File: config.mk
export PLATFORM = asap7
export DESIGN_NAME = rr_serial_arbiter
export DESIGN_NICKNAME = d
export VERILOG_FILES = /design/src/rtl/rr_serial_arbiter_pkg.sv /design/src/rtl/rr_serial_arbiter_pick.sv /design/src/rtl/rr_serial_arbiter.sv
export SDC_FILE = /design/constraint.sdc
export NUM_CORES = 1
export LEC_CHECK = 0
export BUFFER_PORTS_ARGS = -buffer_cell BUFx2_ASAP7_75t_R
export CAP_MARGIN = 40
export CORE_UTILIZATION = 30
export CORNER = TC
export CTS_BUF_LIST = BUFx8_ASAP7_75t_R
export DETAILED_ROUTE_END_ITERATION = 6
export PLACE_DENSITY = 0.46
export REMOVE_ABC_BUFFERS = 1
export SLEW_MARGIN = 30
export SYNTH_ARGS = -nofsm -noshare
export SYNTH_HDL_FRONTEND = slang
export SYNTH_SLANG_ARGS = --single-unit
export TNS_END_PERCENT = 100
File: constraint.sdc
# times in ps, capacitances in fF
create_clock -name CLK -period 310 [get_ports CLK]
set_input_delay 0 -clock CLK [delete_from_list [all_inputs] [get_ports CLK]]
set_output_delay 0 -clock CLK [all_outputs]
set_load 2 [all_outputs]
File: src/rtl/rr_serial_arbiter_pkg.sv
// Shared types and constants for the round-robin serial channel arbiter.
// Holds the FSM state encoding, default parameter values and width helpers.
package rr_arb_pkg;

    typedef enum logic [1:0] {
        IDLE  = 2'b00,
        GRANT = 2'b01,
        GAP   = 2'b10
    } arb_state_e;

    localparam int DEF_NREQ    = 4;
    localparam int DEF_BURST   = 8;
    localparam int DEF_GAP_CYC = 1;
    localparam int GAP_W       = 4;

    function automatic int clog2(input int value);
        int result;
        int rem;
        result = 0;
        rem    = value - 1;
        while (rem > 0) begin
            result = result + 1;
            rem    = rem >> 1;
        end
        return result;
    endfunction

    // Counters still need one bit when the range collapses to a single value.
    function automatic int clog2_min1(input int value);
        return (clog2(value) < 1) ? 1 : clog2(value);
    endfunction

endpackage

File: src/rtl/rr_serial_arbiter_pick.sv
// Circular priority picker: first set request at or after ptr_i, wrapping at NREQ.
module rr_pick
    import rr_arb_pkg::*;
#(
    parameter  int NREQ = DEF_NREQ,
    localparam int ID_W = clog2(NREQ)
) (
    input  logic [NREQ-1:0] req_i,
    input  logic [ID_W-1:0] ptr_i,
    output logic            found_o,
    output logic [ID_W-1:0] idx_o
);

    logic hit_s;

    // ptr_i is always below NREQ, so one conditional subtraction wraps any offset.
    function automatic logic [ID_W-1:0] wrap_add(input logic [ID_W-1:0] base, input int off);
        int sum;
        sum = int'(base) + off;
        sum = (sum >= NREQ) ? (sum - NREQ) : sum;
        return sum[ID_W-1:0];
    endfunction

    // Scan offsets 0..NREQ-1 from the pointer and keep the first hit.
    always_comb begin
        found_o = 1'b0;
        idx_o   = '0;
        hit_s   = 1'b0;
        for (int off = 0; off < NREQ; off++) begin
            hit_s   = ~found_o & req_i[wrap_add(ptr_i, off)];
            idx_o   = hit_s ? wrap_add(ptr_i, off) : idx_o;
            found_o = found_o | hit_s;
        end
    end

endmodule

File: src/rtl/rr_serial_arbiter.sv
// Round-robin owner of a shared single-bit serial channel: grant, burst of up to
// BURST bits, optional GAP turnaround, then re-arbitrate from the next index.
module rr_serial_arbiter
    import rr_arb_pkg::*;
#(
    parameter  int NREQ    = DEF_NREQ,
    parameter  int BURST   = DEF_BURST,
    parameter  int GAP_CYC = DEF_GAP_CYC,
    localparam int ID_W    = clog2(NREQ),
    localparam int CNT_W   = clog2_min1(BURST)
) (
    input  logic            CLK,
    input  logic            RST,
    input  logic [NREQ-1:0] req,
    input  logic [NREQ-1:0] din,
    output logic [NREQ-1:0] gnt,
    output logic [ID_W-1:0] gnt_id,
    output logic            ser_out,
    output logic            ser_valid,
    output logic            busy
);

    localparam logic [CNT_W-1:0] CNT_LAST = CNT_W'(BURST - 1);
    localparam logic [GAP_W-1:0] GAP_LAST = GAP_W'((GAP_CYC > 0) ? (GAP_CYC - 1) : 0);
    localparam logic [ID_W-1:0]  ID_LAST  = ID_W'(NREQ - 1);
    localparam bit               HAS_GAP  = (GAP_CYC > 0);

    arb_state_e       state_q, state_d;
    logic [CNT_W-1:0] cnt_q, cnt_d;
    logic [GAP_W-1:0] gap_q, gap_d;
    logic [ID_W-1:0]  ptr_q, ptr_d;
    logic [ID_W-1:0]  gnt_id_q, gnt_id_d;
    logic [NREQ-1:0]  gnt_q, gnt_d;

    logic             pick_found_s;
    logic [ID_W-1:0]  pick_idx_s;
    logic             owner_req_s;
    logic [ID_W-1:0]  ptr_next_s;

    rr_pick #(
        .NREQ (NREQ)
    ) u_pick (
        .req_i   (req),
        .ptr_i   (ptr_q),
        .found_o (pick_found_s),
        .idx_o   (pick_idx_s)
    );

    // Owner's live request and the pointer slot just after the owner.
    always_comb begin
        owner_req_s = req[gnt_id_q];
        ptr_next_s  = (gnt_id_q == ID_LAST) ? '0 : (gnt_id_q + ID_W'(1));
    end

    // Next-state logic; other requesters are never looked at outside IDLE.
    always_comb begin
        state_d  = state_q;
        cnt_d    = cnt_q;
        gap_d    = gap_q;
        ptr_d    = ptr_q;
        gnt_d    = gnt_q;
        gnt_id_d = gnt_id_q;
        case (state_q)
            IDLE: begin
                if (pick_found_s) begin
                    state_d  = GRANT;
                    gnt_d    = NREQ'(1) << pick_idx_s;
                    gnt_id_d = pick_idx_s;
                    cnt_d    = '0;
                end else begin
                    state_d  = IDLE;
                end
            end
            GRANT: begin
                // A dropped request ends the grant even on what would be the last bit.
                if (!owner_req_s || (cnt_q == CNT_LAST)) begin
                    state_d  = HAS_GAP ? GAP : IDLE;
                    ptr_d    = ptr_next_s;
                    gnt_d    = '0;
                    gnt_id_d = '0;
                    cnt_d    = '0;
                    gap_d    = '0;
                end else begin
                    cnt_d    = cnt_q + CNT_W'(1);
                end
            end
            GAP: begin
                if (gap_q == GAP_LAST) begin
                    state_d = IDLE;
                end else begin
                    gap_d   = gap_q + GAP_W'(1);
                end
            end
            default: begin
                state_d  = IDLE;
                cnt_d    = '0;
                gap_d    = '0;
                gnt_d    = '0;
                gnt_id_d = '0;
            end
        endcase
    end

    // State, counter, pointer and grant registers.
    always_ff @(posedge CLK or negedge RST) begin
        if (!RST) begin
            state_q  <= IDLE;
            cnt_q    <= '0;
            gap_q    <= '0;
            ptr_q    <= '0;
            gnt_q    <= '0;
            gnt_id_q <= '0;
        end else begin
            state_q  <= state_d;
            cnt_q    <= cnt_d;
            gap_q    <= gap_d;
            ptr_q    <= ptr_d;
            gnt_q    <= gnt_d;
            gnt_id_q <= gnt_id_d;
        end
    end

    assign gnt       = gnt_q;
    assign gnt_id    = gnt_id_q;
    assign busy      = (state_q != IDLE);
    assign ser_valid = (state_q == GRANT) & owner_req_s;
    assign ser_out   = din[gnt_id_q] & ser_valid;

endmodule

File: asap7_excerpts/config.mk
# From asap7/config.mk (excerpt)
# The design's config.mk overrides what is set with ?=.
export DONT_USE_CELLS          = *x1p*_ASAP7* *xp*_ASAP7*
export DONT_USE_CELLS          += SDF* ICG*
export PLACE_DENSITY ?= 0.60
export MIN_ROUTING_LAYER       ?= M2
export MIN_CLK_ROUTING_LAYER   ?= M4
export MAX_ROUTING_LAYER       ?= M7
File: asap7_excerpts/tech.lef
# From asap7/lef/asap7_tech_1x_201209.lef (excerpt)
LAYER M2
  TYPE ROUTING ;
  DIRECTION HORIZONTAL ;
  WIDTH 0.018 ;
  PITCH 0.045 0.036 ;
END M2
LAYER M3
  TYPE ROUTING ;
  DIRECTION VERTICAL ;
  PITCH 0.036 ;
  WIDTH 0.018 ;
END M3
LAYER M4
  TYPE ROUTING ;
  DIRECTION HORIZONTAL ;
  PITCH 0.048 ;
  WIDTH 0.024 ;
END M4
LAYER M5
  TYPE ROUTING ;
  DIRECTION VERTICAL ;
  PITCH 0.048 ;
  WIDTH 0.024 ;
END M5
LAYER M6
  TYPE ROUTING ;
  DIRECTION HORIZONTAL ;
  PITCH 0.064 ;
  WIDTH 0.032 ;
END M6
LAYER M7
  TYPE ROUTING ;
  DIRECTION VERTICAL ;
  PITCH 0.064 ;
  WIDTH 0.032 ;
  TYPE ROUTING ;
  DIRECTION VERTICAL ;
END M7
# From asap7/lef/asap7sc7p5t_28_R_1x_220121a.lef (excerpt)
SITE asap7sc7p5t
  CLASS CORE ;
  SIZE 0.054 BY 0.270 ;
END asap7sc7p5t
File: asap7_excerpts/setRC.tcl
# From asap7/setRC.tcl (excerpt)
# Resistance in kohm and capacitance in fF, per um of wire. Final timing uses extracted values instead.
set_layer_rc -layer M2 -resistance 4.62311E-02 -capacitance 1.84542E-01
set_layer_rc -layer M3 -resistance 3.63251E-02 -capacitance 1.53955E-01
set_layer_rc -layer M4 -resistance 2.03083E-02 -capacitance 1.89434E-01
set_layer_rc -layer M5 -resistance 1.93005E-02 -capacitance 1.71593E-01
set_layer_rc -layer M6 -resistance 1.18619E-02 -capacitance 1.76146E-01
set_layer_rc -layer M7 -resistance 1.25311E-02 -capacitance 1.47030E-01
set_wire_rc -signal -resistance 3.23151E-02 -capacitance 1.73323E-01
set_wire_rc -clock -resistance 5.13971E-02 -capacitance 1.44549E-01
File: asap7_excerpts/cells.lib
/* Parts of the Liberty data used for synthesis and timing (excerpt, values as in the source).
   Cells: for some kinds of gate, the type with the most instances after synthesis of the first run.
   Some cells of the worst setup path after layout of the first run are included. Some of that
   path's arcs have their delay table, with only the index points near the path's slews and loads.
   Where several tables fit an arc's edges, the slowest sets its delay; tables that set no delay on
   this path are left out. All files have the units and conditions of the first. Other cells,
   attributes and tables are omitted. */
/* asap7/lib/NLDM/asap7sc7p5t_AO_RVT_TT_nldm_211120.lib.gz */
library (asap7sc7p5t_AO_RVT_TT_nldm_211120) {
  delay_model : table_lookup;
  capacitive_load_unit (1,ff);
  leakage_power_unit : "1pW";
  time_unit : "1ps";
  voltage_unit : "1V";
  nom_temperature : 25;
  nom_voltage : 0.7;
  operating_conditions (PVT_0P7V_25C) {
    process : 1;
    temperature : 25;
    voltage : 0.7;
  }
  cell (AO21x1_ASAP7_75t_R) {
    area : 0.08748;
    leakage_power () {
      value : 121.333;
    }
    pin (Y) {
      direction : output;
      function : "(A1 * A2) + (B)";
    }
    pin (A1) {
      direction : input;
      capacitance : 0.556025;
    }
    pin (A2) {
      direction : input;
      capacitance : 0.57002;
    }
    pin (B) {
      direction : input;
      capacitance : 0.570737;
    }
  }
}
/* asap7/lib/NLDM/asap7sc7p5t_INVBUF_RVT_TT_nldm_220122.lib.gz */
library (asap7sc7p5t_INVBUF_RVT_TT_nldm_211120) {
  lu_table_template (delay_template_7x7_x1) {
    variable_1 : input_net_transition;
    variable_2 : total_output_net_capacitance;
  }
  cell (BUFx2_ASAP7_75t_R) {
    area : 0.0729;
    pin (Y) {
      direction : output;
      function : "A";
      timing () {
        related_pin : "A";
        timing_sense : positive_unate;
        timing_type : combinational;
        cell_fall (delay_template_7x7_x1) {
          index_1 ("10, 20");
          index_2 ("1.44, 2.88");
          values ( \
            "20.1543, 23.2247", \
            "23.8343, 26.8191" \
          );
        }
      }
    }
    pin (A) {
      direction : input;
      capacitance : 0.534279;
    }
  }
  cell (INVx1_ASAP7_75t_R) {
    area : 0.04374;
    leakage_power () {
      value : 51.1588;
    }
    pin (Y) {
      direction : output;
      function : "!A";
    }
    pin (A) {
      direction : input;
      capacitance : 0.619928;
    }
  }
}
/* asap7/lib/NLDM/asap7sc7p5t_OA_RVT_TT_nldm_211120.lib.gz */
library (asap7sc7p5t_OA_RVT_TT_nldm_211120) {
  lu_table_template (delay_template_7x7_x1) {
    variable_1 : input_net_transition;
    variable_2 : total_output_net_capacitance;
  }
  cell (OA211x2_ASAP7_75t_R) {
    area : 0.11664;
    pin (Y) {
      direction : output;
      function : "(A1 * B * C) + (A2 * B * C)";
      timing () {
        related_pin : "B";
        timing_sense : positive_unate;
        timing_type : combinational;
        when : "(A1 * !A2 * C)";
        cell_rise (delay_template_7x7_x1) {
          index_1 ("10, 20, 40");
          index_2 ("1.44, 2.88, 5.76");
          values ( \
            "28.1596, 32.3016, 39.224", \
            "30.5514, 34.6914, 41.607", \
            "35.2752, 39.3389, 46.2939" \
          );
        }
      }
      timing () {
        related_pin : "C";
        timing_sense : positive_unate;
        timing_type : combinational;
        when : "(A1 * A2 * B)";
        cell_fall (delay_template_7x7_x1) {
          index_1 ("10, 20, 40");
          index_2 ("1.44, 2.88");
          values ( \
            "38.6479, 42.7264", \
            "42.104, 46.1781", \
            "49.774, 53.8421" \
          );
        }
      }
    }
    pin (A1) {
      direction : input;
      capacitance : 0.488092;
    }
    pin (A2) {
      direction : input;
      capacitance : 0.516908;
    }
    pin (B) {
      direction : input;
      capacitance : 0.393812;
    }
    pin (C) {
      direction : input;
      capacitance : 0.404454;
    }
  }
}
/* asap7/lib/NLDM/asap7sc7p5t_SEQ_RVT_TT_nldm_220123.lib */
library (asap7sc7p5t_SEQ_RVT_TT_nldm_220123) {
  lu_table_template (delay_template_7x7) {
    variable_1 : input_net_transition;
    variable_2 : total_output_net_capacitance;
  }
  cell (DFFASRHQNx1_ASAP7_75t_R) {
    area : 0.37908;
    leakage_power () {
      value : 288.555;
    }
    pin (QN) {
      direction : output;
      function : "IQN";
      timing () {
        related_pin : "CLK";
        timing_sense : non_unate;
        timing_type : rising_edge;
        cell_fall (delay_template_7x7) {
          index_1 ("10, 20");
          index_2 ("5.76, 11.52");
          values ( \
            "82.3745, 103.994", \
            "85.7377, 107.359" \
          );
        }
      }
    }
    pin (CLK) {
      direction : input;
      capacitance : 0.462899;
    }
    pin (D) {
      direction : input;
      capacitance : 0.561679;
    }
    pin (RESETN) {
      direction : input;
      capacitance : 0.73979;
    }
    pin (SETN) {
      direction : input;
      capacitance : 1.07945;
    }
    ff (IQN,IQNN) {
      clear : "!SETN";
      clocked_on : "CLK";
      next_state : "!D";
      preset : "!RESETN";
    }
  }
}
/* asap7/lib/NLDM/asap7sc7p5t_SIMPLE_RVT_TT_nldm_211120.lib.gz */
library (asap7sc7p5t_SIMPLE_RVT_TT_nldm_211120) {
  lu_table_template (delay_template_7x7_x1) {
    variable_1 : input_net_transition;
    variable_2 : total_output_net_capacitance;
  }
  cell (AND2x2_ASAP7_75t_R) {
    area : 0.08748;
    leakage_power () {
      value : 149.786;
    }
    pin (Y) {
      direction : output;
      function : "(A * B)";
    }
    pin (A) {
      direction : input;
      capacitance : 0.483326;
    }
    pin (B) {
      direction : input;
      capacitance : 0.526322;
    }
  }
  cell (NAND2x1_ASAP7_75t_R) {
    area : 0.08748;
    leakage_power () {
      value : 91.2355;
    }
    pin (Y) {
      direction : output;
      function : "(!A) + (!B)";
      timing () {
        related_pin : "A";
        timing_sense : negative_unate;
        timing_type : combinational;
        cell_rise (delay_template_7x7_x1) {
          index_1 ("40, 80, 160");
          index_2 ("0.72, 1.44, 2.88");
          values ( \
            "21.3315, 25.3203, 32.1452", \
            "29.1912, 34.8475, 43.9521", \
            "40.4332, 48.1528, 60.5689" \
          );
        }
      }
    }
    pin (A) {
      direction : input;
      capacitance : 0.990183;
    }
    pin (B) {
      direction : input;
      capacitance : 0.990331;
    }
  }
  cell (NOR3x1_ASAP7_75t_R) {
    area : 0.16038;
    pin (Y) {
      direction : output;
      function : "(!A * !B * !C)";
      timing () {
        related_pin : "B";
        timing_sense : negative_unate;
        timing_type : combinational;
        cell_fall (delay_template_7x7_x1) {
          index_1 ("20, 40");
          index_2 ("1.44, 2.88, 5.76");
          values ( \
            "18.0565, 22.9259, 32.4768", \
            "23.8804, 29.8955, 39.6592" \
          );
        }
      }
    }
    pin (A) {
      direction : input;
      capacitance : 1.31584;
    }
    pin (B) {
      direction : input;
      capacitance : 1.27821;
    }
    pin (C) {
      direction : input;
      capacitance : 1.2352;
    }
  }
}
-- Cells and area after synthesis of the first run, for the excerpt's cell types
- instances and area (cell type ; count ; total area (um^2)):
    INVx1 ; 18 ; 0.787
    DFFASRHQNx1 ; 17 ; 6.444
    AO21x1 ; 16 ; 1.400
    NAND2x1 ; 9 ; 0.787
    AND2x2 ; 6 ; 0.525
    OA211x2 ; 3 ; 0.350
    NOR3x1 ; 1 ; 0.160
    other types (24) ; 52 ; 5.919
    total ; 122 ; 16.373

-- Worst setup path after layout of the first run, arc by arc
Loads are pin plus wire capacitance. Wire resistance can move a delay away from a plain table lookup.
- kind: flip-flop to output port
- clock arrival at the launching flip-flop: 43.5 ps
- arcs (cell type ; timing arc ; edge in and out ; wire delay to the input (ps) ; input slew (ps) ; fanout ; load capacitance (fF) ; cell delay (ps) ; output arrival (ps)):
    DFFASRHQNx1 ; CLK->QN ; rise->fall ; 0.0 ; 13.6 ; 9 ; 6.95 ; 87.4 ; 130.9
    NAND2x1 ; A->Y ; fall->rise ; 1.5 ; 66.6 ; 1 ; 0.46 ; 24.7 ; 157.1
    OA211x2 ; B->Y ; rise->rise ; 0.0 ; 23.9 ; 3 ; 2.88 ; 35.5 ; 192.7
    NOR3x1 ; B->Y ; rise->fall ; 0.2 ; 21.8 ; 5 ; 3.94 ; 26.8 ; 219.7
    OA211x2 ; C->Y ; fall->fall ; 0.4 ; 38.6 ; 1 ; 0.61 ; 46.9 ; 267.0
    BUFx2 ; A->Y ; fall->fall ; 0.0 ; 12.6 ; 1 ; 2.15 ; 22.5 ; 289.6
- arrival time: 289.8 ps
- required time: 310.0 ps
- slack: 20.2 ps

==> results of run 1 <==
-- synth_stat cells (4+ instances only) --
cell type,n
AND2x2,6
AO21x1,16
DFFASRHQNx1,17
INVx1,18
NAND2x1,9
NOR2x1,5
OA21x2,5
OAI21x1,4
OR2x2,4
-- registers in the layout, summed over array words and instances (netlist names) --
| name | flops |
|---|---|
| gap_q | 4 |
| state_q | 2 |
| gnt | 4 |
| cnt_q | 3 |
| ptr_q | 2 |
| gnt_id | 2 |
-- layout make-up --
cell class,instances,area [µm²],share of cell area
Multi-Input combinational cell,80,8.40,0.414
Sequential cell,17,6.44,0.318
Timing Repair Buffer,23,1.71,0.0841
Tap cell,54,1.57,0.0776
Inverter,19,0.846,0.0417
Tie cell,17,0.744,0.0367
Clock buffer,3,0.525,0.0259
Clock inverter,1,0.0437,0.00216
-- what timing repair did --
| item | CTS | global route |
|---|---|---|
| hold endpoints to repair | 17 | 0 |
| gates resized for setup | 0 | 0 |
| setup buffers | 0 | 0 |
| hold buffers | 3 | 0 |
| endpoints found under the setup margin | 0 | 0 |
-- worst max-delay path by stage --
stage / start / endpoint / slack [ps] / depth (start not counted)
after floorplan: gnt_id[0] / gap_q[3] / 49 / 5
after global placement: gnt_id[0] / gap_q[3] / 38 / 5
after detailed placement: gnt_id[0] / gap_q[3] / 31 / 5
after CTS: gnt_id[0] / ser_out / 20 / 5
after global routing: gnt_id[0] / ser_out / 11 / 5
final: gnt_id[0] / ser_out / 20 / 5
-- power by group through the flow --
stage                     logic, µW  registers (µW)  clock network [µW]
after floorplan                 156             114                   0
after global placement          206             107                   0
after detailed placement        206             108                   0
after CTS                       208             106                56.6
after global routing            219             108                58.6
final                           206             107                54.8
-- worst max-delay path, stage by stage, from the launching register on --
cell and delay [ps]:
DFFASRHQNx1 87, NAND2x1 25, OA211x2 36, NOR3x1 27
OA211x2 47, BUFx2 23
-- cell families after synthesis --
group | share of synthesized area
buf+inv | 0.0908
compound gates | 0.303
other cells | 0.00267
simple gates | 0.200
xor+xnor | 0.00980
flops | 0.394
-- stage by stage --
stage | power, µW | util
5_1_grt | 386 | 0.379
2_1_floorplan | 271 | -
4_1_cts | 371 | 0.379
3_3_place_gp | 314 | 0.364
6_report | 368 | 0.379
3_5_place_dp | 314 | 0.364
-- metal layers --
metal / track usage / vias up / routed length [µm]
M2: 0.110 / 684 / 134
M5: 0.0161 / 0 / 10
M1: - / 479 / -
M4: 0.0158 / 15 / 19
M6: 0 / 0 / 0
M7: 0 / - / 0
M3: 0.0893 / 44 / 147
==> impl_metrics.py, run 1 <==
metrics = {
    "power": {
        "leakagePower_uw": 0.0130,
        "powerDensity_nw_per_um2": 18100,
        "pwr-share-comb": 0.561,
        "intPower_uw": 210,
        "ir_worst_vdd_v": 0.00287,
        "clkPwrFrac": 0.149,
        "power_switching_uw": 157,
        "switching_share": 0.428,
        "pwr-share-seq": 0.290,
    },
    "worst_setup_path": {
        "r2r-start": "gnt_id[0]",
        "reg2reg_depth": 5,
        "reg2reg_slack_ps": 30,
        "reg2reg_to": "gap_q[3]",
        "worst-setup-path-type": "reg2out",
        "end_kind": "primary output",
        "critPathMaxFanout": 9,
        "worst_ep_required_time_ps": 310,
        "crit_arrival_ps": 290,
        "crit_path_start_kind": "register",
    },
    "grt": {
        "grt_max_degree": 18,
        "grtUsageTotal": 0.0473,
        "grt_overflow": 0,
        "grt_pass1_vias": 1146,
        "grt_pass1_wl_um": 533,
    },
    "logic_synthesis": {
        "ys.flop_type": "DFFASRHQNx1",
        "synth_area_um2": 16.4,
        "synth_area_per_cell_um2": 0.134,
        "synth.top_cell.area_share": 0.394,
        "synth_cells": 122,
        "synth-seq-cells": 17,
        "yosys_warnings": 1,
        "synth_area_leader_cell": "DFFASRHQNx1",
        "synth_area_leaders": "DFFASRHQNx1 (39%), AO21x1 (8.5%), INVx1 (4.8%), NAND2x1 (4.8%), AND2x2 (3.2%)",
        "async_reset_ff_frac": 1.00,
        "synth.lib_cells_used.distinct": 31,
        "ys_seq_area_frac": 0.394,
    },
    "cells_and_area": {
        "layout.cells.non_filler": 214,
        "final_cell_area_um2": 20.3,
        "layout_common_cells": "BUFx2 (21), INVx1 (19), DFFASRHQNx1 (17), TIEHIx1 (17), AO21x1 (16)",
        "syn2layout_area_growth_pct": 23.9,
        "layout_commonest_cell": "BUFx2",
        "layout-drive-gt1-share": 0.306,
        "nFillCells": 286,
        "antenna_cells": 0,
        "fin_nets": 171,
    },
    "placed_design": {
        "hpwl_um": 245,
        "placedCellCount": 207,
        "port_buffers": 18,
        "gp_congestion": 0.531,
        "placed_area_um2": 19.5,
        "pre_cts_ws_ps": 31.3,
    },
    "sta": {
        "drv_slew": 0,
        "finalWorstPathRequiredPeriod_ps": 290,
        "fmax_mhz": 3450,
        "setup_ws_ps": 20.2,
        "rsz0062_at_grt": "no",
        "slew_headroom": 0.759,
        "setup_violations": 0,
        "hold_violations": 0,
        "fin_skew_ps": 1.30,
        "fin_tns_setup_ps": 0,
        "worstMarginPinSlew_ps": 77.0,
        "fin_crit_sh": 0.935,
        "fin_hold_ws_ps": 1.52,
    },
    "detailed_routing": {
        "drt_pass1_iterations": 3,
        "drc_errors": 0,
        "drtAntennaViolNets": 0,
        "first_iter_violations": 22,
        "wire_per_inst_um": 1.45,
        "vias": 1222,
        "viasPerCell": 5.71,
        "wl_um": 311,
    },
    "outcome": {
        "status": "finished clean",
    },
    "clock_network": {
        "clock_path_buffers": 2,
        "clk_latency_ps": 44,
        "numCtsBuffers": 3,
        "cts.sinks": 17,
        "path_clk_slew_ps": 14,
        "htreeDepth": 1,
        "cts_tree": "done",
        "cts-root-buf": "BUFx8",
    },
    "floorplanning": {
        "die_area_um2": 88.1,
        "core_um2": 53.5,
        "ios": 19,
        "initial_core_util": 0.306,
        "rows": 27,
        "die_height_um": 9.39,
        "die_x_um": 9.39,
    },
    "worst_hold_path": {
        "hold_depth": 4,
        "holdPathEnd": "gnt[0]",
        "hp-class": "in2reg",
        "hp-start": "req[3]",
    },
    "flow_run": {
        "cap_violations": 0,
    },
}
Note: power is estimated with default switching activity, not from simulation.
==> inputs of run 2 (changes only) <==
--- a/config.mk
+++ b/config.mk
@@ -7,11 +7,11 @@
 export LEC_CHECK = 0
 export BUFFER_PORTS_ARGS = -buffer_cell BUFx2_ASAP7_75t_R
 export CAP_MARGIN = 40
-export CORE_UTILIZATION = 30
+export CORE_UTILIZATION = 58
 export CORNER = TC
 export CTS_BUF_LIST = BUFx8_ASAP7_75t_R
 export DETAILED_ROUTE_END_ITERATION = 6
-export PLACE_DENSITY = 0.46
+export PLACE_DENSITY = 0.79
 export REMOVE_ABC_BUFFERS = 1
 export SLEW_MARGIN = 30
 export SYNTH_ARGS = -nofsm -noshare
==> run 2 against run 1 <==
Effect of this change: worst setup slack better by 4.5 ps; combinational power about the same; total power up 0.18%; highest routed layer unchanged; wire length down 2.3%; sequential cell count unchanged; die area down 39%; critical path type unchanged; final area down 2.2%; first-iteration DRC count up 86%; clock skew up 0.32 ps; clock power up 2%.
==> impl_metrics.py, run 2 (synthesis gave the netlist of run 1 again) <==
metrics = {
    "worst_hold_path": {
        "hp-class": "in2reg",
        "hold_depth": 4,
        "hp-start": "req[3]",
    },
    "power": {
        "power_switching_uw": 158,
        "clkPwrFrac": 0.152,
        "pwr-share-seq": 0.289,
        "ir_worst_vdd_v": 0.00930,
        "pwr-share-comb": 0.559,
        "switching_share": 0.428,
        "intPower_uw": 211,
        "powerDensity_nw_per_um2": 18600,
        "leakagePower_uw": 0.0131,
    },
    "sta": {
        "fin_skew_ps": 1.62,
        "setup_violations": 0,
        "drv_slew": 0,
        "worstMarginPinSlew_ps": 74.0,
        "fin_crit_sh": 0.920,
        "fin_tns_setup_ps": 0,
        "rsz0062_at_grt": "no",
        "hold_violations": 0,
        "fmax_mhz": 3500,
        "finalWorstPathRequiredPeriod_ps": 285,
        "slew_headroom": 0.769,
    },
    "placed_design": {
        "placedCellCount": 191,
        "gp_congestion": 0.538,
        "hpwl_um": 238,
        "port_buffers": 18,
    },
    "grt": {
        "grtUsageTotal": 0.0795,
        "grt_max_degree": 18,
        "grt_overflow": 0,
        "grt_pass1_wl_um": 531,
        "use_m2": 0.170,
        "m4_usage": 0.0211,
        "grtUsagem3": 0.169,
        "grt_pass1_vias": 1241,
        "busiest_layer": "M2",
    },
    "clock_network": {
        "path_clk_slew_ps": 14,
        "cts.sinks": 17,
        "clock_path_buffers": 2,
        "cts-root-buf": "BUFx8",
        "cts_tree": "done",
        "clk_latency_ps": 44,
        "htreeDepth": 1,
        "numCtsBuffers": 3,
    },
    "floorplanning": {
        "die_area_um2": 53.5,
        "die_x_um": 7.31,
        "initial_core_util": 0.609,
        "core_um2": 26.9,
        "die_height_um": 7.31,
        "rows": 19,
        "ios": 19,
    },
    "flow_run": {
        "cap_violations": 0,
    },
    "cells_and_area": {
        "layout_common_cells": "BUFx2 (21), INVx1 (18), DFFASRHQNx1 (17), TIEHIx1 (17), AO21x1 (16)",
        "layout.cells.non_filler": 198,
        "seq_area_um2": 6.44,
        "syn2layout_area_growth_pct": 21.1,
        "antenna_cells": 0,
        "layout-drive-gt1-share": 0.313,
        "nFillCells": 144,
        "layout_commonest_cell": "BUFx2",
        "multi_input_area_um2": 8.40,
        "fin_nets": 171,
    },
    "worst_setup_path": {
        "end_kind": "primary output",
        "r2r-start": "gnt_id[0]",
        "worst-setup-path-type": "reg2out",
        "worst_ep_required_time_ps": 310,
        "critPathMaxFanout": 9,
        "startpoint": "gnt_id[0]",
        "crit_arrival_ps": 285,
        "reg2reg_depth": 5,
        "crit_path_start_kind": "register",
    },
    "detailed_routing": {
        "viasPerCell": 6.26,
        "drt_pass1_iterations": 4,
        "wl_um": 304,
        "wire_per_inst_um": 1.54,
        "vias": 1239,
        "drtAntennaViolNets": 0,
        "drc_errors": 0,
        "first_iter_violations": 41,
    },
    "outcome": {
        "status": "finished clean",
    },
}
## run 2: worst max-delay path: stages (launching register included)
cell         delay, ps
DFFASRHQNx1         87
NAND2x1             24
OA211x2             35
NOR3x1              25
OA211x2             46
BUFx2               23
## run 2: repair_timing
item                                   CTS  global route
resized for setup                        0             0
endpoints found under the hold margin   17             0
hold buffers                             3             0
setup buffers                            0             0
## run 2: final timing paths
kind / end / slack, ps
worst max register to register: gap_q[3] / 35
worst min-delay path: gnt[0] / 2
min in group asynchronous: gap_q[0] / 10
max in group asynchronous: gnt[2] / 281
worst max-delay path: ser_out / 25
worst min register to register: gnt[0] / 57
## run 2: cell type report
| class | count | area share |
|---|---|---|
| multi-input combinational | 80 | 0.424 |
| sequential | 17 | 0.325 |
| timing repair buffer | 23 | 0.0860 |
| tap | 38 | 0.0559 |
| inverter | 19 | 0.0426 |
| tie | 17 | 0.0375 |
| clock buffer | 3 | 0.0265 |
| clock inverter | 1 | 0.00294 |
## run 2: stage by stage
stage	utilization	hold WS, ps	total power (µW)	setup slack, ps	area [µm²]
after CTS	0.738	1.36	369	24.6	19.8
after global routing	0.738	3.15	384	15.5	19.8
after detailed placement	0.708	12.1	312	36.6	19.0
after floorplan	-	-21.2	271	49.0	16.4
final	0.738	1.53	368	24.7	19.8
after global placement	0.708	11.2	309	42.3	19.0
## run 2: per-layer routing
metal / share of wire / wire, µm
M6: 0 / 0
M7: 0 / 0
M5: 0.046 / 14
M3: 0.52 / 157
M4: 0.082 / 25
M2: 0.35 / 105
## run 2: power groups by stage
stage                     sequential (µW)  clock (µW)  combinational, µW
final                                 107        56.0                206
after global routing                  108        58.2                217
after CTS                             107        56.3                206
after detailed placement              108           0                204
after global placement                106           0                202
after floorplan                       114           0                156
==> inputs of run 3 (changes only) <==
--- a/config.mk
+++ b/config.mk
@@ -7,6 +7,7 @@
 export LEC_CHECK = 0
 export BUFFER_PORTS_ARGS = -buffer_cell BUFx2_ASAP7_75t_R
 export CAP_MARGIN = 40
+export CORE_MARGIN = 1.5
 export CORE_UTILIZATION = 58
 export CORNER = TC
 export CTS_BUF_LIST = BUFx8_ASAP7_75t_R
==> run 3 against run 2 <==
Effect of this change: cell count is the same; highest routed layer unchanged; critical path depth unchanged; worst hold slack got worse by 0.97 ps; combinational power is essentially flat; wire length increased by 0.33%.
==> impl_metrics.py, run 3 (synthesis gave the netlist of run 1 again) <==
metrics = {
    "worst_setup_path": {
        "critPathMaxFanout": 9,
        "cp_num_buf_inv": 1,
        "path_cells": "NAND2x1 > OA211x2 > NOR3x1 > OA211x2 > BUFx2",
        "crit_arrival_ps": 288,
        "reg2reg_slack_ps": 32,
        "crit_path_start_kind": "register",
        "crit_slowest_cell": "DFFASRHQNx1",
        "worst-setup-path-type": "reg2out",
        "path_delay_family": "flip-flops",
        "cpMostUsedCell": "OA211x2",
        "worst_ep_required_time_ps": 310,
        "worst_path_largest_cell_delay_ps": 87,
        "reg2reg_to": "gap_q[3]",
        "r2r-start": "gnt_id[0]",
        "end_kind": "primary output",
        "reg2reg_depth": 5,
    },
    "clock_network": {
        "cts_resized": 0,
        "clock_path_buffers": 2,
        "cts_setup_buffers": 0,
        "cts-root-buf": "BUFx8",
        "postCtsHoldBufs": 3,
        "clk_latency_ps": 44,
        "cts_tree": "done",
        "htreeDepth": 1,
        "cts.sinks": 17,
        "numCtsBuffers": 3,
        "path_clk_slew_ps": 14,
    },
    "sta": {
        "rsz0062_at_grt": "no",
        "fin_skew_ps": 1.94,
        "setup_ws_ps": 22.2,
        "worstMarginPinSlew_ps": 74.8,
        "hold_violations": 0,
        "setup_violations": 0,
        "fin_tns_setup_ps": 0,
        "fmax_mhz": 3480,
        "drv_slew": 0,
        "finalWorstPathRequiredPeriod_ps": 288,
        "fin_crit_sh": 0.928,
        "fin_hold_ws_ps": 0.553,
        "slew_headroom": 0.766,
    },
    "floorplanning": {
        "die_height_um": 8.31,
        "die_area_um2": 69.1,
        "initial_core_util": 0.603,
        "die_x_um": 8.31,
        "rows": 19,
        "core_um2": 27.1,
        "ios": 19,
    },
    "worst_hold_path": {
        "hp-start": "req[3]",
        "hold_depth": 4,
        "holdPathEnd": "gnt[0]",
        "hp-class": "in2reg",
    },
    "power": {
        "leakagePower_uw": 0.0130,
        "ir_worst_vdd_v": 0.00926,
        "powerDensity_nw_per_um2": 18600,
    },
    "flow_run": {
        "cap_violations": 0,
    },
    "detailed_routing": {
        "vias": 1211,
        "drt_pass1_iterations": 3,
        "drc_errors": 0,
        "wl_um": 305,
        "drtAntennaViolNets": 0,
        "first_iter_violations": 35,
        "wire_per_inst_um": 1.54,
        "viasPerCell": 6.12,
    },
    "grt": {
        "m4_usage": 0.0156,
        "grt_overflow": 0,
        "use_m2": 0.120,
        "grtUsageTotal": 0.0563,
        "grt_max_degree": 18,
        "grt_pass1_wl_um": 500,
        "grt_pass1_vias": 1160,
        "grtUsagem3": 0.115,
        "busiest_layer": "M2",
    },
    "placed_design": {
        "gp_congestion": 0.524,
        "port_buffers": 18,
        "hpwl_um": 237,
        "placed_area_um2": 19.0,
        "pre_cts_ws_ps": 37.2,
    },
    "cells_and_area": {
        "layout_commonest_cell": "BUFx2",
        "layout_common_cells": "BUFx2 (21), INVx1 (19), DFFASRHQNx1 (17), TIEHIx1 (17), AO21x1 (16)",
        "nFillCells": 141,
        "syn2layout_area_growth_pct": 21.0,
        "fin_nets": 171,
        "antenna_cells": 0,
        "layout-drive-gt1-share": 0.306,
        "final_cell_area_um2": 19.8,
    },
    "outcome": {
        "status": "finished clean",
    },
}
## run 3: worst max path at each step
| stage | start | depth (start not counted) | slack [ps] | endpoint |
|---|---|---|---|---|
| floorplan | gnt_id[0] | 5 | 49 | gap_q[3] |
| global placement | gnt_id[0] | 5 | 41 | gap_q[3] |
| detailed placement | gnt_id[0] | 5 | 37 | gap_q[3] |
| CTS | gnt_id[0] | 5 | 22 | ser_out |
| global route | gnt_id[0] | 5 | 15 | ser_out |
| finish | gnt_id[0] | 5 | 22 | ser_out |
## run 3: per-layer routing
| metal | routed length, µm | vias up | part of all wire |
|---|---|---|---|
| M6 | 0 | 0 | 0 |
| M5 | 18 | 0 | 0.059 |
| M1 | - | 479 | - |
| M3 | 149 | 68 | 0.49 |
| M2 | 113 | 647 | 0.37 |
| M4 | 24 | 17 | 0.079 |
| M7 | 0 | - | 0 |
## run 3: worst reg2reg max path: cells and delay by family, from the launching register on
family / cells / stage delay [ps]
simple gates: 2 / 70
compound gates: 3 / 104
flops: 1 / 87
## run 3: area by class of cell
cell class	instances	area, µm²	area share
Inverter	19	0.846	0.0427
Multi-Input combinational cell	80	8.40	0.424
Timing Repair Buffer	23	1.71	0.0861
Sequential cell	17	6.44	0.325
Tie cell	17	0.744	0.0375
Clock inverter	1	0.0437	0.00221
Tap cell	38	1.11	0.0559
Clock buffer	3	0.525	0.0265
## run 3: power breakdown
group          switching [µW]  leakage [µW]  internal [µW]
logic                     111       0.00961           94.6
clock network            21.5      0.000742           33.5
registers                24.7       0.00267           82.2
## run 3: metrics by stage
stage | total power, µW | instances | utilization
floorplan | 271 | 133 | -
global placement | 309 | 191 | 0.701
detailed placement | 312 | 191 | 0.701
CTS | 369 | 198 | 0.730
global route | 382 | 198 | 0.730
finish | 368 | 198 | 0.730
